[config.mk]
export PLATFORM = asap7
export DESIGN_NAME = mem_bus_ctrl
export DESIGN_NICKNAME = d
export VERILOG_FILES = /design/src/rtl/mips_pkg.sv /design/src/rtl/bus_timeout_cnt.sv /design/src/rtl/mem_bus_ctrl.sv
export SDC_FILE = /design/constraint.sdc
export NUM_CORES = 1
export LEC_CHECK = 0
export ABC_AREA = 0
export BUFFER_PORTS_ARGS = -buffer_cell BUFx2_ASAP7_75t_R
export CORE_MARGIN = 2
export CORE_UTILIZATION = 50
export CORNER = BC
export DETAILED_ROUTE_END_ITERATION = 16
export MAX_ROUTING_LAYER = M5
export PLACE_DENSITY = 0.82
export SLEW_MARGIN = 30
export SYNTH_ARGS = -nofsm -noshare
export SYNTH_HDL_FRONTEND = slang
export SYNTH_HIERARCHICAL = 1
export SYNTH_MINIMUM_KEEP_SIZE = 0
export SYNTH_SLANG_ARGS = --single-unit
[constraint.sdc]
# times in ps, capacitances in fF
create_clock -name clk -period 280 [get_ports clk]
set_input_delay 84 -clock clk [delete_from_list [all_inputs] [get_ports clk]]
set_output_delay 84 -clock clk [all_outputs]
set_load 0.5 [all_outputs]
[src/rtl/mips_pkg.sv]
// Shared types and constants for the data-memory bus controller.
// Used by mem_bus_ctrl and its optional bus_timeout_cnt (BUS_TIMEOUT_EN).
package mips_pkg;

  typedef enum logic [1:0] {
    IDLE = 2'd0,
    WAIT = 2'd1,
    DONE = 2'd2
  } state_e;

  localparam logic [1:0]  WORD_ALIGN_MASK = 2'b11;
  localparam logic [31:0] ERR_DATA        = 32'hFFFF_FFFF;

endpackage

[src/rtl/bus_timeout_cnt.sv]
// Watchdog for a pending bus transaction.
// Instantiated by mem_bus_ctrl only when BUS_TIMEOUT_EN is defined.
module bus_timeout_cnt #(
  parameter int TIMEOUT = 255,
  parameter int CNT_W   = 9
) (
  input  logic clk,
  input  logic rst,
  input  logic clr,
  input  logic en,
  output logic expired
);

  logic [CNT_W-1:0] cnt_q, cnt_d;

  always_comb begin
    cnt_d = cnt_q;
    if (clr)
      cnt_d = '0;
    else if (en)
      cnt_d = cnt_q + 1'b1;
  end

  always_ff @(posedge clk or negedge rst) begin
    if (!rst)
      cnt_q <= '0;
    else
      cnt_q <= cnt_d;
  end

  // Fires in the TIMEOUT-th WAIT cycle, counting the first as zero.
  assign expired = en && (cnt_q == CNT_W'(TIMEOUT - 1));

endmodule

[src/rtl/mem_bus_ctrl.sv]
// Multi-cycle data-memory controller: MEM-stage loads/stores over req/ack.
// Define BUS_TIMEOUT_EN to add the WAIT watchdog and the sticky BusErr output.
module mem_bus_ctrl
  import mips_pkg::*;
#(
  parameter int ADDR_W  = 32,
  parameter int DATA_W  = 32
`ifdef BUS_TIMEOUT_EN
  ,
  parameter int TIMEOUT = 255
`endif
) (
  input  logic              clk,
  input  logic              rst,
  input  logic              MemReadM,
  input  logic              MemWriteM,
  input  logic [ADDR_W-1:0] ALUOutM,
  input  logic [DATA_W-1:0] WriteDataM,
  output logic [DATA_W-1:0] ReadDataM,
  output logic              StallMem,
  output logic              MisalignM,
  output logic              bus_req,
  output logic              bus_we,
  output logic [ADDR_W-1:0] bus_addr,
  output logic [DATA_W-1:0] bus_wdata,
  input  logic [DATA_W-1:0] bus_rdata,
  input  logic              bus_ack
`ifdef BUS_TIMEOUT_EN
  ,
  output logic              BusErr
`endif
);

  state_e            state_q, state_d;
  logic [DATA_W-1:0] rdata_q, rdata_d;
  logic [ADDR_W-1:0] addr_q, addr_d;
  logic [DATA_W-1:0] wdata_q, wdata_d;
  logic              req_q, req_d;
  logic              we_q, we_d;
  logic              mis_q, mis_d;
  logic              mem_req;
  logic              misal;
  logic              accept;

  assign mem_req = MemReadM | MemWriteM;
  assign misal   = |(ALUOutM[1:0] & WORD_ALIGN_MASK);
  assign accept  = (state_q == IDLE) && mem_req && !misal;

`ifdef BUS_TIMEOUT_EN
  logic to_hit;
  logic err_q, err_d;

  bus_timeout_cnt #(
    .TIMEOUT (TIMEOUT),
    .CNT_W   (9)
  ) u_wdog (
    .clk     (clk),
    .rst     (rst),
    .clr     (accept),
    .en      (state_q == WAIT),
    .expired (to_hit)
  );
`endif

  always_comb begin
    state_d = state_q;
    rdata_d = rdata_q;
    addr_d  = addr_q;
    wdata_d = wdata_q;
    req_d   = req_q;
    we_d    = we_q;
    mis_d   = 1'b0;
`ifdef BUS_TIMEOUT_EN
    err_d   = err_q;
`endif
    unique case (state_q)
      IDLE: begin
        if (mem_req && misal) begin
          mis_d   = 1'b1;
          rdata_d = '0;
        end else if (accept) begin
          state_d = WAIT;
          req_d   = 1'b1;
          we_d    = MemWriteM;
          addr_d  = {ALUOutM[ADDR_W-1:2], 2'b00};
          wdata_d = WriteDataM;
        end
      end
      WAIT: begin
        if (bus_ack) begin
          if (!we_q)
            rdata_d = bus_rdata;
          req_d   = 1'b0;
          state_d = DONE;
        end
`ifdef BUS_TIMEOUT_EN
        else if (to_hit) begin
          rdata_d = DATA_W'(ERR_DATA);
          req_d   = 1'b0;
          err_d   = 1'b1;
          state_d = DONE;
        end
`endif
      end
      DONE:    state_d = IDLE;
      default: state_d = IDLE;
    endcase
  end

  always_ff @(posedge clk or negedge rst) begin
    if (!rst) begin
      state_q <= IDLE;
      rdata_q <= '0;
      addr_q  <= '0;
      wdata_q <= '0;
      req_q   <= 1'b0;
      we_q    <= 1'b0;
      mis_q   <= 1'b0;
`ifdef BUS_TIMEOUT_EN
      err_q   <= 1'b0;
`endif
    end else begin
      state_q <= state_d;
      rdata_q <= rdata_d;
      addr_q  <= addr_d;
      wdata_q <= wdata_d;
      req_q   <= req_d;
      we_q    <= we_d;
      mis_q   <= mis_d;
`ifdef BUS_TIMEOUT_EN
      err_q   <= err_d;
`endif
    end
  end

  // Stall is raised in the request cycle itself and released in DONE.
  assign StallMem  = rst && (accept || (state_q == WAIT));
  assign ReadDataM = rdata_q;
  assign MisalignM = mis_q;
  assign bus_req   = req_q;
  assign bus_we    = we_q;
  assign bus_addr  = addr_q;
  assign bus_wdata = wdata_q;
`ifdef BUS_TIMEOUT_EN
  assign BusErr    = err_q;
`endif

endmodule

==> flow_summary.yaml, run 1 <==
yosys:
  synth_top_area_cell: "DFFASRHQNx1"
  synth_area_per_cell_sq_um: 0.147
  ys_ff_latch: 99
  synth.distinct_cells: 19
  synth_top_cell_area_share_pct: 59.2
  synth_area_leaders: "DFFASRHQNx1 59%, AO21x1 11%, AND2x2 8.8%"
  synth_seq_area_share_pct: 59.2
  synth_area_sq_um: 63.4
  synth_cells: 430
  yosys_warnings: 32
critical_path:
  cp-start-kind: "flop"
  crit_required_ps: 196
  worstPathMaxFanout: 4
  path_class: "flop to output pin"
  reg2reg_depth: 5
  cp.arrival_ps: 182
  reg2reg_slack_ps: 87
  r2r_end: "ReadDataM[5]"
  cp-end-kind: "output pin"
  worstReg2RegStart: "state_q[1]"
global_route:
  grt_pass1_vias: 4754
  grt_max_degree: 100
  grt_pass1_wl_um: 2510
  grt_overflow: 0
  track_usage_pct: 11.3
hold_path:
  holdPathEnd: "bus_req"
  hold-path-cell-count: 1
  hp-class: "flop to flop"
  hold_start: "bus_req"
detailed_routing:
  drt_wl_total_um: 1650
  avgViaCountPerCell: 6.12
  drc_errors: 0
  post_drt_wl_per_cell_um: 2.05
  drt_iter0_drc: 224
  drtAntennaViolNets: 0
  drt-pass1-iter-count: 4
  via_count: 4939
clock_network:
  postCtsSetupBuffers: 0
  cts_hold_buf: 0
  cts_max_path_buffers: 2
  cts-root-buf: "BUFx4"
  clk_latency_ps: 48
  ctsResizeCount: 0
  numCtsBuffers: 9
  path_clk_slew_ps: 19
  ctsHtreeMaxLevel: 3
  cts_tree: "done"
  cts.sink_count: 99
sta:
  layout_setup_ws_ps: 14.2
  final-hold-violation-count: 0
  max_slew_margin_pct: 40.8
  setup_viol: 0
  layout_min_cycle_time_ps: 266
  slew_violations: 0
  tightestPinTransition_ps: 189
  timing.final.crit_share_pct: 94.9
  finClkSkew_ps: 2.18
  fin_setup_tns_ps: 0
  fmax_mhz: 3760
  rsz0062_at_grt: "no"
power:
  leakagePower_nw: 39.9
  ir_worst_vdd_mv: 9.13
  pwr_density_cell_nw_per_um2: 16600
  fin_total_pwr_mw: 1.41
final_layout:
  area_delta_synth_final_pct: 34.2
  nets: 821
  multi_input_area_sq_um: 18.7
  final_cell_mix: "200 x BUFx2, 101 x INVx1, 99 x DFFASRHQNx1, 99 x TIEHIx1, 83 x AO21x1"
  layout_commonest_cell: "BUFx2"
  seq_area_sq_um: 37.5
  fillers: 664
  layout-drive-gt1-share_pct: 46.5
  antenna_cells: 0
place:
  dp_hpwl_um: 1280
  place_congestion: 0.638
  port_buffers: 198
  post-place-ws_ps: 25.0
run_status:
  outcome: "finished, final reports clean"
die:
  coreArea_sq_um: 124
  io_pins: 201
  row_count: 41
  dieArea_sq_um: 233
  start_util_pct: 51.2
  die_w_um: 15.3
  fp.dieH_um: 15.3
flow_run:
  max_cap_viol_count: 0
## layer usage
metal  track usage [%]  share of wire (%)  wire (um)
M3                15.6                 43        715
M6                   -                  0          0
M5                5.51                 10        166
M4                5.81                 16        264
M2                16.2                 31        506
M7                   -                  0          0
## power breakdown
part,internal [mW],total [mW],switching [mW]
combinational,0.242,0.457,0.216
clock,0.174,0.340,0.167
sequential,0.574,0.610,0.0363
## critical path, stage by stage (launching register included)
cell and delay [ps]:
DFFASRHQNx1 50, OA211x2 34, AND3x2 19, OA21x2 18
BUFx2 13
## through the flow
stage	instances	hold WS, ps	utilization (%)	cell area (sq um)
floorplan	529	38.2	-	67.7
global placement	791	39.2	67.1	83.0
detailed placement	791	39.5	67.1	83.0
CTS	807	39.6	68.7	85.0
global route	807	40.3	68.7	85.0
finish	807	39.5	68.7	85.0
## synth_stat cells
cell         number
INVx1           101
DFFASRHQNx1      99
AO21x1           83
AND2x2           64
OA211x2          33
BUFx2            15
AO21x2           13
BUFx6f            6
BUFx3             5
OA21x2            2
AND3x1            1
AND3x2            1
AND4x1            1
AOI21x1           1
BUFx4f            1
INVx2             1
NOR2x1            1
TIEHIx1           1
TIELOx1           1
## cell families (layout without fill, tap and decap cells)
kind of cell,after synthesis,in the layout,synth area share (%)
flip-flops,99,99,59.2
other,2,101,0.138
AND/OR/NAND/NOR,68,68,9.44
buffers and inverters,129,325,11.0
AO/OA/AOI/OAI,132,132,20.1
## worst max-delay path by stage
stage	start	endpoint	slack (ps)	cells after the start
after floorplan	MemReadM	StallMem	29	4
final	state_q[1]	StallMem	14	4
after detailed placement	MemWriteM	StallMem	25	5
after global placement	MemWriteM	StallMem	26	5
after CTS	state_q[1]	StallMem	13	4
after global routing	state_q[1]	StallMem	8	4
## registers in the layout, summed over array words and instances (netlist names)
| name | flops |
|---|---|
| MisalignM | 1 |
| ReadDataM | 32 |
| bus_addr | 30 |
| bus_req | 1 |
| bus_wdata | 32 |
| bus_we | 1 |
| state_q | 2 |
## layout make-up
cell class,instances,area share (%)
Timing Repair Buffer,207,18.2
Multi-Input combinational cell,200,22.0
Tap cell,82,2.81
Inverter,102,5.27
Clock buffer,16,2.35
Tie cell,101,5.20
Sequential cell,99,44.2
(Power assumes the default switching activity.)
==> run 2, diff against run 1 <==
ABC_AREA = 1   (was 0)
CORE_MARGIN = 1   (was 2)
CORE_UTILIZATION = 52   (was 50)
CTS_CLUSTER_SIZE = 16   (was default)
==> run 2 against run 1 <==
  * Combinational power rose by 4%
  * Design area rose by 13%
  * Cell count rose by 10%
  * Critical endpoint unchanged
  * Largest cell class unchanged
  * Largest power group unchanged
==> flow_summary.yaml, run 2 <==
run_status:
  outcome: "finished, final reports clean"
power:
  p_seq_share_pct: 47.9
  leakagePower_nw: 45.1
  power.share.clock_pct: 19.4
  combPwrFrac_pct: 32.8
  p_sw_uw: 507
  pwr_density_cell_nw_per_um2: 15000
  p_int_uw: 937
  switching_share_pct: 35.1
  ir_worst_vdd_mv: 6.48
yosys:
  ys_ff_latch: 99
  synth_cells: 507
  yosysMostFrequentCell: "INVx1"
  yosys_warnings: 32
  async_flop_share_pct: 100
  synth_area_leaders: "DFFASRHQNx1 50%, AOI21x1 10%, NOR2x1 7.6%"
  synth_seq_area_share_pct: 50.5
  yosys-top-cells-count: "100 x INVx1, 99 x DFFASRHQNx1, 65 x AOI21x1, 65 x NOR2x1, 35 x NAND2x1"
  synth_area_per_cell_sq_um: 0.147
  synthFlopType: "DFFASRHQNx1"
  synth_area_sq_um: 74.4
  synth.distinct_cells: 18
  synth_top_area_cell: "DFFASRHQNx1"
  synth_top_cell_area_share_pct: 50.5
global_route:
  track_usage_pct: 12.5
  grt_max_degree: 100
  grt_pass1_wl_um: 2420
  grt_overflow: 0
  grt_pass1_vias: 5242
detailed_routing:
  drt_iter0_drc: 133
  avgViaCountPerCell: 5.95
  drt_wl_total_um: 1480
  drc_errors: 0
  drtAntennaViolNets: 0
  post_drt_wl_per_cell_um: 1.67
  drt-pass1-iter-count: 6
  via_count: 5282
clock_network:
  cts_tree: "done"
  path_clk_slew_ps: 21
  cts.sink_count: 99
  cts_max_path_buffers: 2
  numCtsBuffers: 9
  clk_latency_ps: 48
  ctsHtreeMaxLevel: 3
  cts-root-buf: "BUFx4"
sta:
  tightestPinTransition_ps: 172
  layout_min_cycle_time_ps: 271
  final-hold-violation-count: 0
  holdWs_ps: 39.4
  slew_violations: 0
  max_slew_margin_pct: 46.3
  rsz0062_at_grt: "no"
  layout_setup_ws_ps: 9.49
  timing.final.crit_share_pct: 96.6
  finClkSkew_ps: 2.47
  fmax_mhz: 3700
  setup_viol: 0
  fin_setup_tns_ps: 0
place:
  dp_hpwl_um: 1170
  dp_cells: 872
  place_congestion: 0.606
  port_buffers: 198
  post-place-ws_ps: 28.9
final_layout:
  layout-drive-gt1-share_pct: 29.9
  layout_commonest_cell: "BUFx2"
  area_delta_synth_final_pct: 29.1
  nets: 899
  finalNonFillerCells: 888
  final_cell_mix: "199 x BUFx2, 100 x INVx1, 99 x DFFASRHQNx1, 99 x TIEHIx1"
  antenna_cells: 0
critical_path:
  cp.depth: 4
  path_buf_inv: 2
  max_stage_delay_ps: 50
  worstPathMaxFanout: 24
  cp.arrival_ps: 187
  r2r_end: "ReadDataM[0]"
  cp-start-kind: "flop"
  worstReg2RegStart: "state_q[1]"
  reg2reg_slack_ps: 58
  path_class: "flop to output pin"
  cp-endpoint: "StallMem"
  reg2reg_depth: 7
  slowest_stage: "DFFASRHQNx1"
  crit_path_start: "state_q[1]"
  crit_required_ps: 196
  crit_path_cell_trace: "BUFx3, NAND2x2, AOI21x1, BUFx2"
  cp-end-kind: "output pin"
  path_delay_family: "flip-flops"
die:
  dieArea_sq_um: 195
  coreArea_sq_um: 138
  die_w_um: 14.0
  start_util_pct: 53.9
  io_pins: 201
  row_count: 43
  fp.dieH_um: 14.0
flow_run:
  max_cap_viol_count: 0
hold_path:
  hp-class: "flop to flop"
run 2: layer usage:
| layer | part of all wire, % | wire length (um) | global-route usage, % |
|---|---|---|---|
| M3 | 47 | 702 | 18.1 |
| M7 | 0 | 0 | - |
| M6 | 0 | 0 | - |
| M5 | 9.4 | 139 | 5.81 |
| M4 | 9.0 | 134 | 3.02 |
| M2 | 34 | 508 | 20.5 |
run 2: cell type report:
cell class / count / area, sq um
Tap cell: 86 / 2.51
Fill cell: 754 / 41.9
Sequential cell: 99 / 37.5
Clock inverter: 4 / 0.321
Tie cell: 101 / 4.42
Multi-Input combinational cell: 269 / 29.1
Timing Repair Buffer: 216 / 16.4
Inverter: 102 / 4.49
Clock buffer: 11 / 1.17
run 2: worst min path at each step:
stage | startpoint | to | cells after the start
after floorplan | bus_addr[10] | bus_addr[10] | 1
after global placement | bus_wdata[17] | bus_wdata[17] | 1
after detailed placement | bus_addr[5] | bus_addr[5] | 1
after CTS | bus_wdata[20] | bus_wdata[20] | 1
after global routing | bus_ack | state_q[0] | 2
final | bus_wdata[7] | bus_wdata[7] | 1
run 2: logic make-up after synthesis:
kind of cell           synth area share, %
AND/OR/NAND/NOR                       23.7
buffers and inverters                 10.4
flip-flops                            50.5
AO/OA/AOI/OAI                         15.4
other                                0.118
run 2: power by group through the flow:
stage | clock (mW) | sequential, mW | combinational [mW]
after detailed placement | 0 | 0.705 | 0.476
after global placement | 0 | 0.704 | 0.469
after global routing | 0.300 | 0.698 | 0.501
after floorplan | 0 | 0.694 | 0.280
final | 0.279 | 0.691 | 0.473
after CTS | 0.284 | 0.692 | 0.477
run 2: per-stage QoR:
| step | power (mW) | cell area, sq um | utilization, % |
|---|---|---|---|
| after floorplan | 0.974 | 78.7 | - |
| after global placement | 1.17 | 94.4 | 68.4 |
| after detailed placement | 1.18 | 94.4 | 68.4 |
| after CTS | 1.45 | 95.9 | 69.5 |
| after global routing | 1.50 | 96.0 | 69.6 |
| final | 1.44 | 96.0 | 69.6 |
run 2: worst reg2reg max path, stage by stage (launching register included):
cell and delay, ps:
DFFASRHQNx1 50, BUFx3 29, NAND2x2 34, INVx2 11, NAND2x2 27, BUFx3 35, NAND3x1 14, NAND2x1 10
run 2: timing repair:
item                                    4_1_cts  5_1_grt
endpoints found under the setup margin        1        1
setup buffers                                 0        1
hold buffers                                  0        0
hold endpoints to repair                      0        0
resized for setup                             1        0
==> run 3, diff against run 2 <==
CORE_UTILIZATION = 54   (was 52)
PLACE_DENSITY = 0.85   (was 0.82)
clock period = 335 ps   (was 280 ps; I/O delays follow)
==> run 3 against run 2 <==
  * Clock skew decreased by 0.28 ps
  * Wire length is 2.4% higher
  * Count of clock-buffer cells in the layout rose by 2
  * Global-route usage up 0.81 points
  * Power decreased by 14%
  * Critical endpoint unchanged
==> flow_summary.yaml, run 3 (synthesis results as in run 2) <==
run_status:
  outcome: "finished, final reports clean"
global_route:
  grt_max_degree: 100
  grt_pass1_vias: 5403
  grt_overflow: 0
  track_usage_pct: 13.3
  grt_pass1_wl_um: 2510
clock_network:
  postCtsSetupBuffers: 0
  clk_latency_ps: 48
  cts.sink_count: 99
  cts_max_path_buffers: 2
  path_clk_slew_ps: 20
  cts_tree: "done"
  numCtsBuffers: 9
  cts-root-buf: "BUFx4"
  ctsHtreeMaxLevel: 3
  ctsResizeCount: 0
  cts_hold_buf: 0
die:
  start_util_pct: 54.9
  fp.dieH_um: 13.7
  row_count: 43
  coreArea_sq_um: 135
  die_w_um: 13.7
  dieArea_sq_um: 189
  io_pins: 201
power:
  ir_worst_vdd_mv: 5.23
  leakagePower_nw: 44.7
  pwr_density_cell_nw_per_um2: 12900
sta:
  slew_violations: 0
  finClkSkew_ps: 2.19
  fin_setup_tns_ps: 0
  layout_min_cycle_time_ps: 316
  setup_viol: 0
  timing.final.crit_share_pct: 94.3
  holdWs_ps: 39.2
  fmax_mhz: 3170
  max_slew_margin_pct: 40.2
  tightestPinTransition_ps: 191
  rsz0062_at_grt: "no"
  final-hold-violation-count: 0
  layout_setup_ws_ps: 19.1
critical_path:
  worstPathMaxFanout: 14
  cp-start-kind: "flop"
  crit_required_ps: 235
  path_class: "flop to output pin"
  cp-end-kind: "output pin"
  max_stage_delay_ps: 78
  cp.arrival_ps: 215
  slowest_stage: "DFFASRHQNx1"
  cp_common_cell: "NAND2x2"
  crit_path_cell_trace: "NAND2x2, NOR2x2, NAND2x2, AOI21x1, BUFx2"
final_layout:
  layout-drive-gt1-share_pct: 29.4
  area_delta_synth_final_pct: 29.0
  layout_commonest_cell: "BUFx2"
  nets: 893
  antenna_cells: 0
  final_cell_mix: "199 x BUFx2, 100 x INVx1, 99 x DFFASRHQNx1, 99 x TIEHIx1"
detailed_routing:
  route.m4.wl_um: 119
  drt-pass1-iter-count: 6
  via_count: 5353
  drt_wl_total_um: 1520
  wl_m2_um: 493
  drc_errors: 0
  avgViaCountPerCell: 6.06
  drt_iter0_drc: 93
  post_drt_wl_per_cell_um: 1.72
  drtAntennaViolNets: 0
  wl_m3_um: 755
place:
  post-place-ws_ps: 43.1
  dp_hpwl_um: 1200
  port_buffers: 198
  place_congestion: 0.604
hold_path:
  hp-class: "flop to flop"
flow_run:
  max_cap_viol_count: 0
## run 3: cell count changes in the layout (fill, tap and decap cells not counted)
cell	delta
BUFx3	-6
BUFx12	+1
BUFx16f	+1
BUFx6f	-1
BUFx8	+1
INVx4	-1
NAND2x1	+1
NAND2x2	-1
## run 3: final cells by class
class / instances / area [sq um]
Fill cell: 677 / 39.5
Sequential cell: 99 / 37.5
Multi-Input combinational cell: 269 / 29.1
Timing Repair Buffer: 210 / 16.1
Inverter: 102 / 4.49
Tie cell: 101 / 4.42
Tap cell: 86 / 2.51
Clock buffer: 13 / 1.57
Clock inverter: 3 / 0.233
## run 3: final timing paths
kind,depth (start not counted),startpoint,slack (ps),end
max in group asynchronous,3,rst,194,ReadDataM[2]
worst max register to register,6,state_q[1],50,bus_wdata[16]
worst min register to register,1,bus_wdata[16],39,bus_wdata[16]
worst max-delay path,5,state_q[1],19,StallMem
worst min-delay path,1,bus_wdata[16],39,bus_wdata[16]
min in group asynchronous,2,rst,61,state_q[1]
## run 3: power breakdown
| part | total, mW | internal, mW | switching (mW) | leakage, nW |
|---|---|---|---|---|
| Combinational | 0.396 | 0.187 | 0.209 | 31.7 |
| Sequential | 0.579 | 0.508 | 0.0706 | 11.6 |
| Clock | 0.266 | 0.120 | 0.146 | 1.42 |
## run 3: critical path, delay by kind of cell, from the launching register on
kind                   cells  cell delay (ps)
buffers and inverters      1               16
flip-flops                 1               78
AO/OA/AOI/OAI              1               10
AND/OR/NAND/NOR            3               62
## run 3: layer usage
metal | vias up | share of wire [%] | global-route usage (%)
M1 | 2018 | - | -
M2 | 2802 | 32 | 20.6
M3 | 378 | 50 | 20.5
M4 | 155 | 7.8 | 2.35
M5 | 0 | 10 | 6.71
M6 | 0 | 0 | -
M7 | - | 0 | -
## run 3: per-stage QoR
| step | power, mW | instances | utilization, % | cell area, sq um |
|---|---|---|---|---|
| finish | 1.24 | 883 | 70.8 | 95.9 |
| global route | 1.29 | 883 | 70.8 | 95.9 |
| CTS | 1.25 | 882 | 70.6 | 95.6 |
| detailed placement | 0.987 | 866 | 69.3 | 93.8 |
| global placement | 0.979 | 866 | 69.3 | 93.8 |
| floorplan | 0.814 | 606 | - | 78.7 |
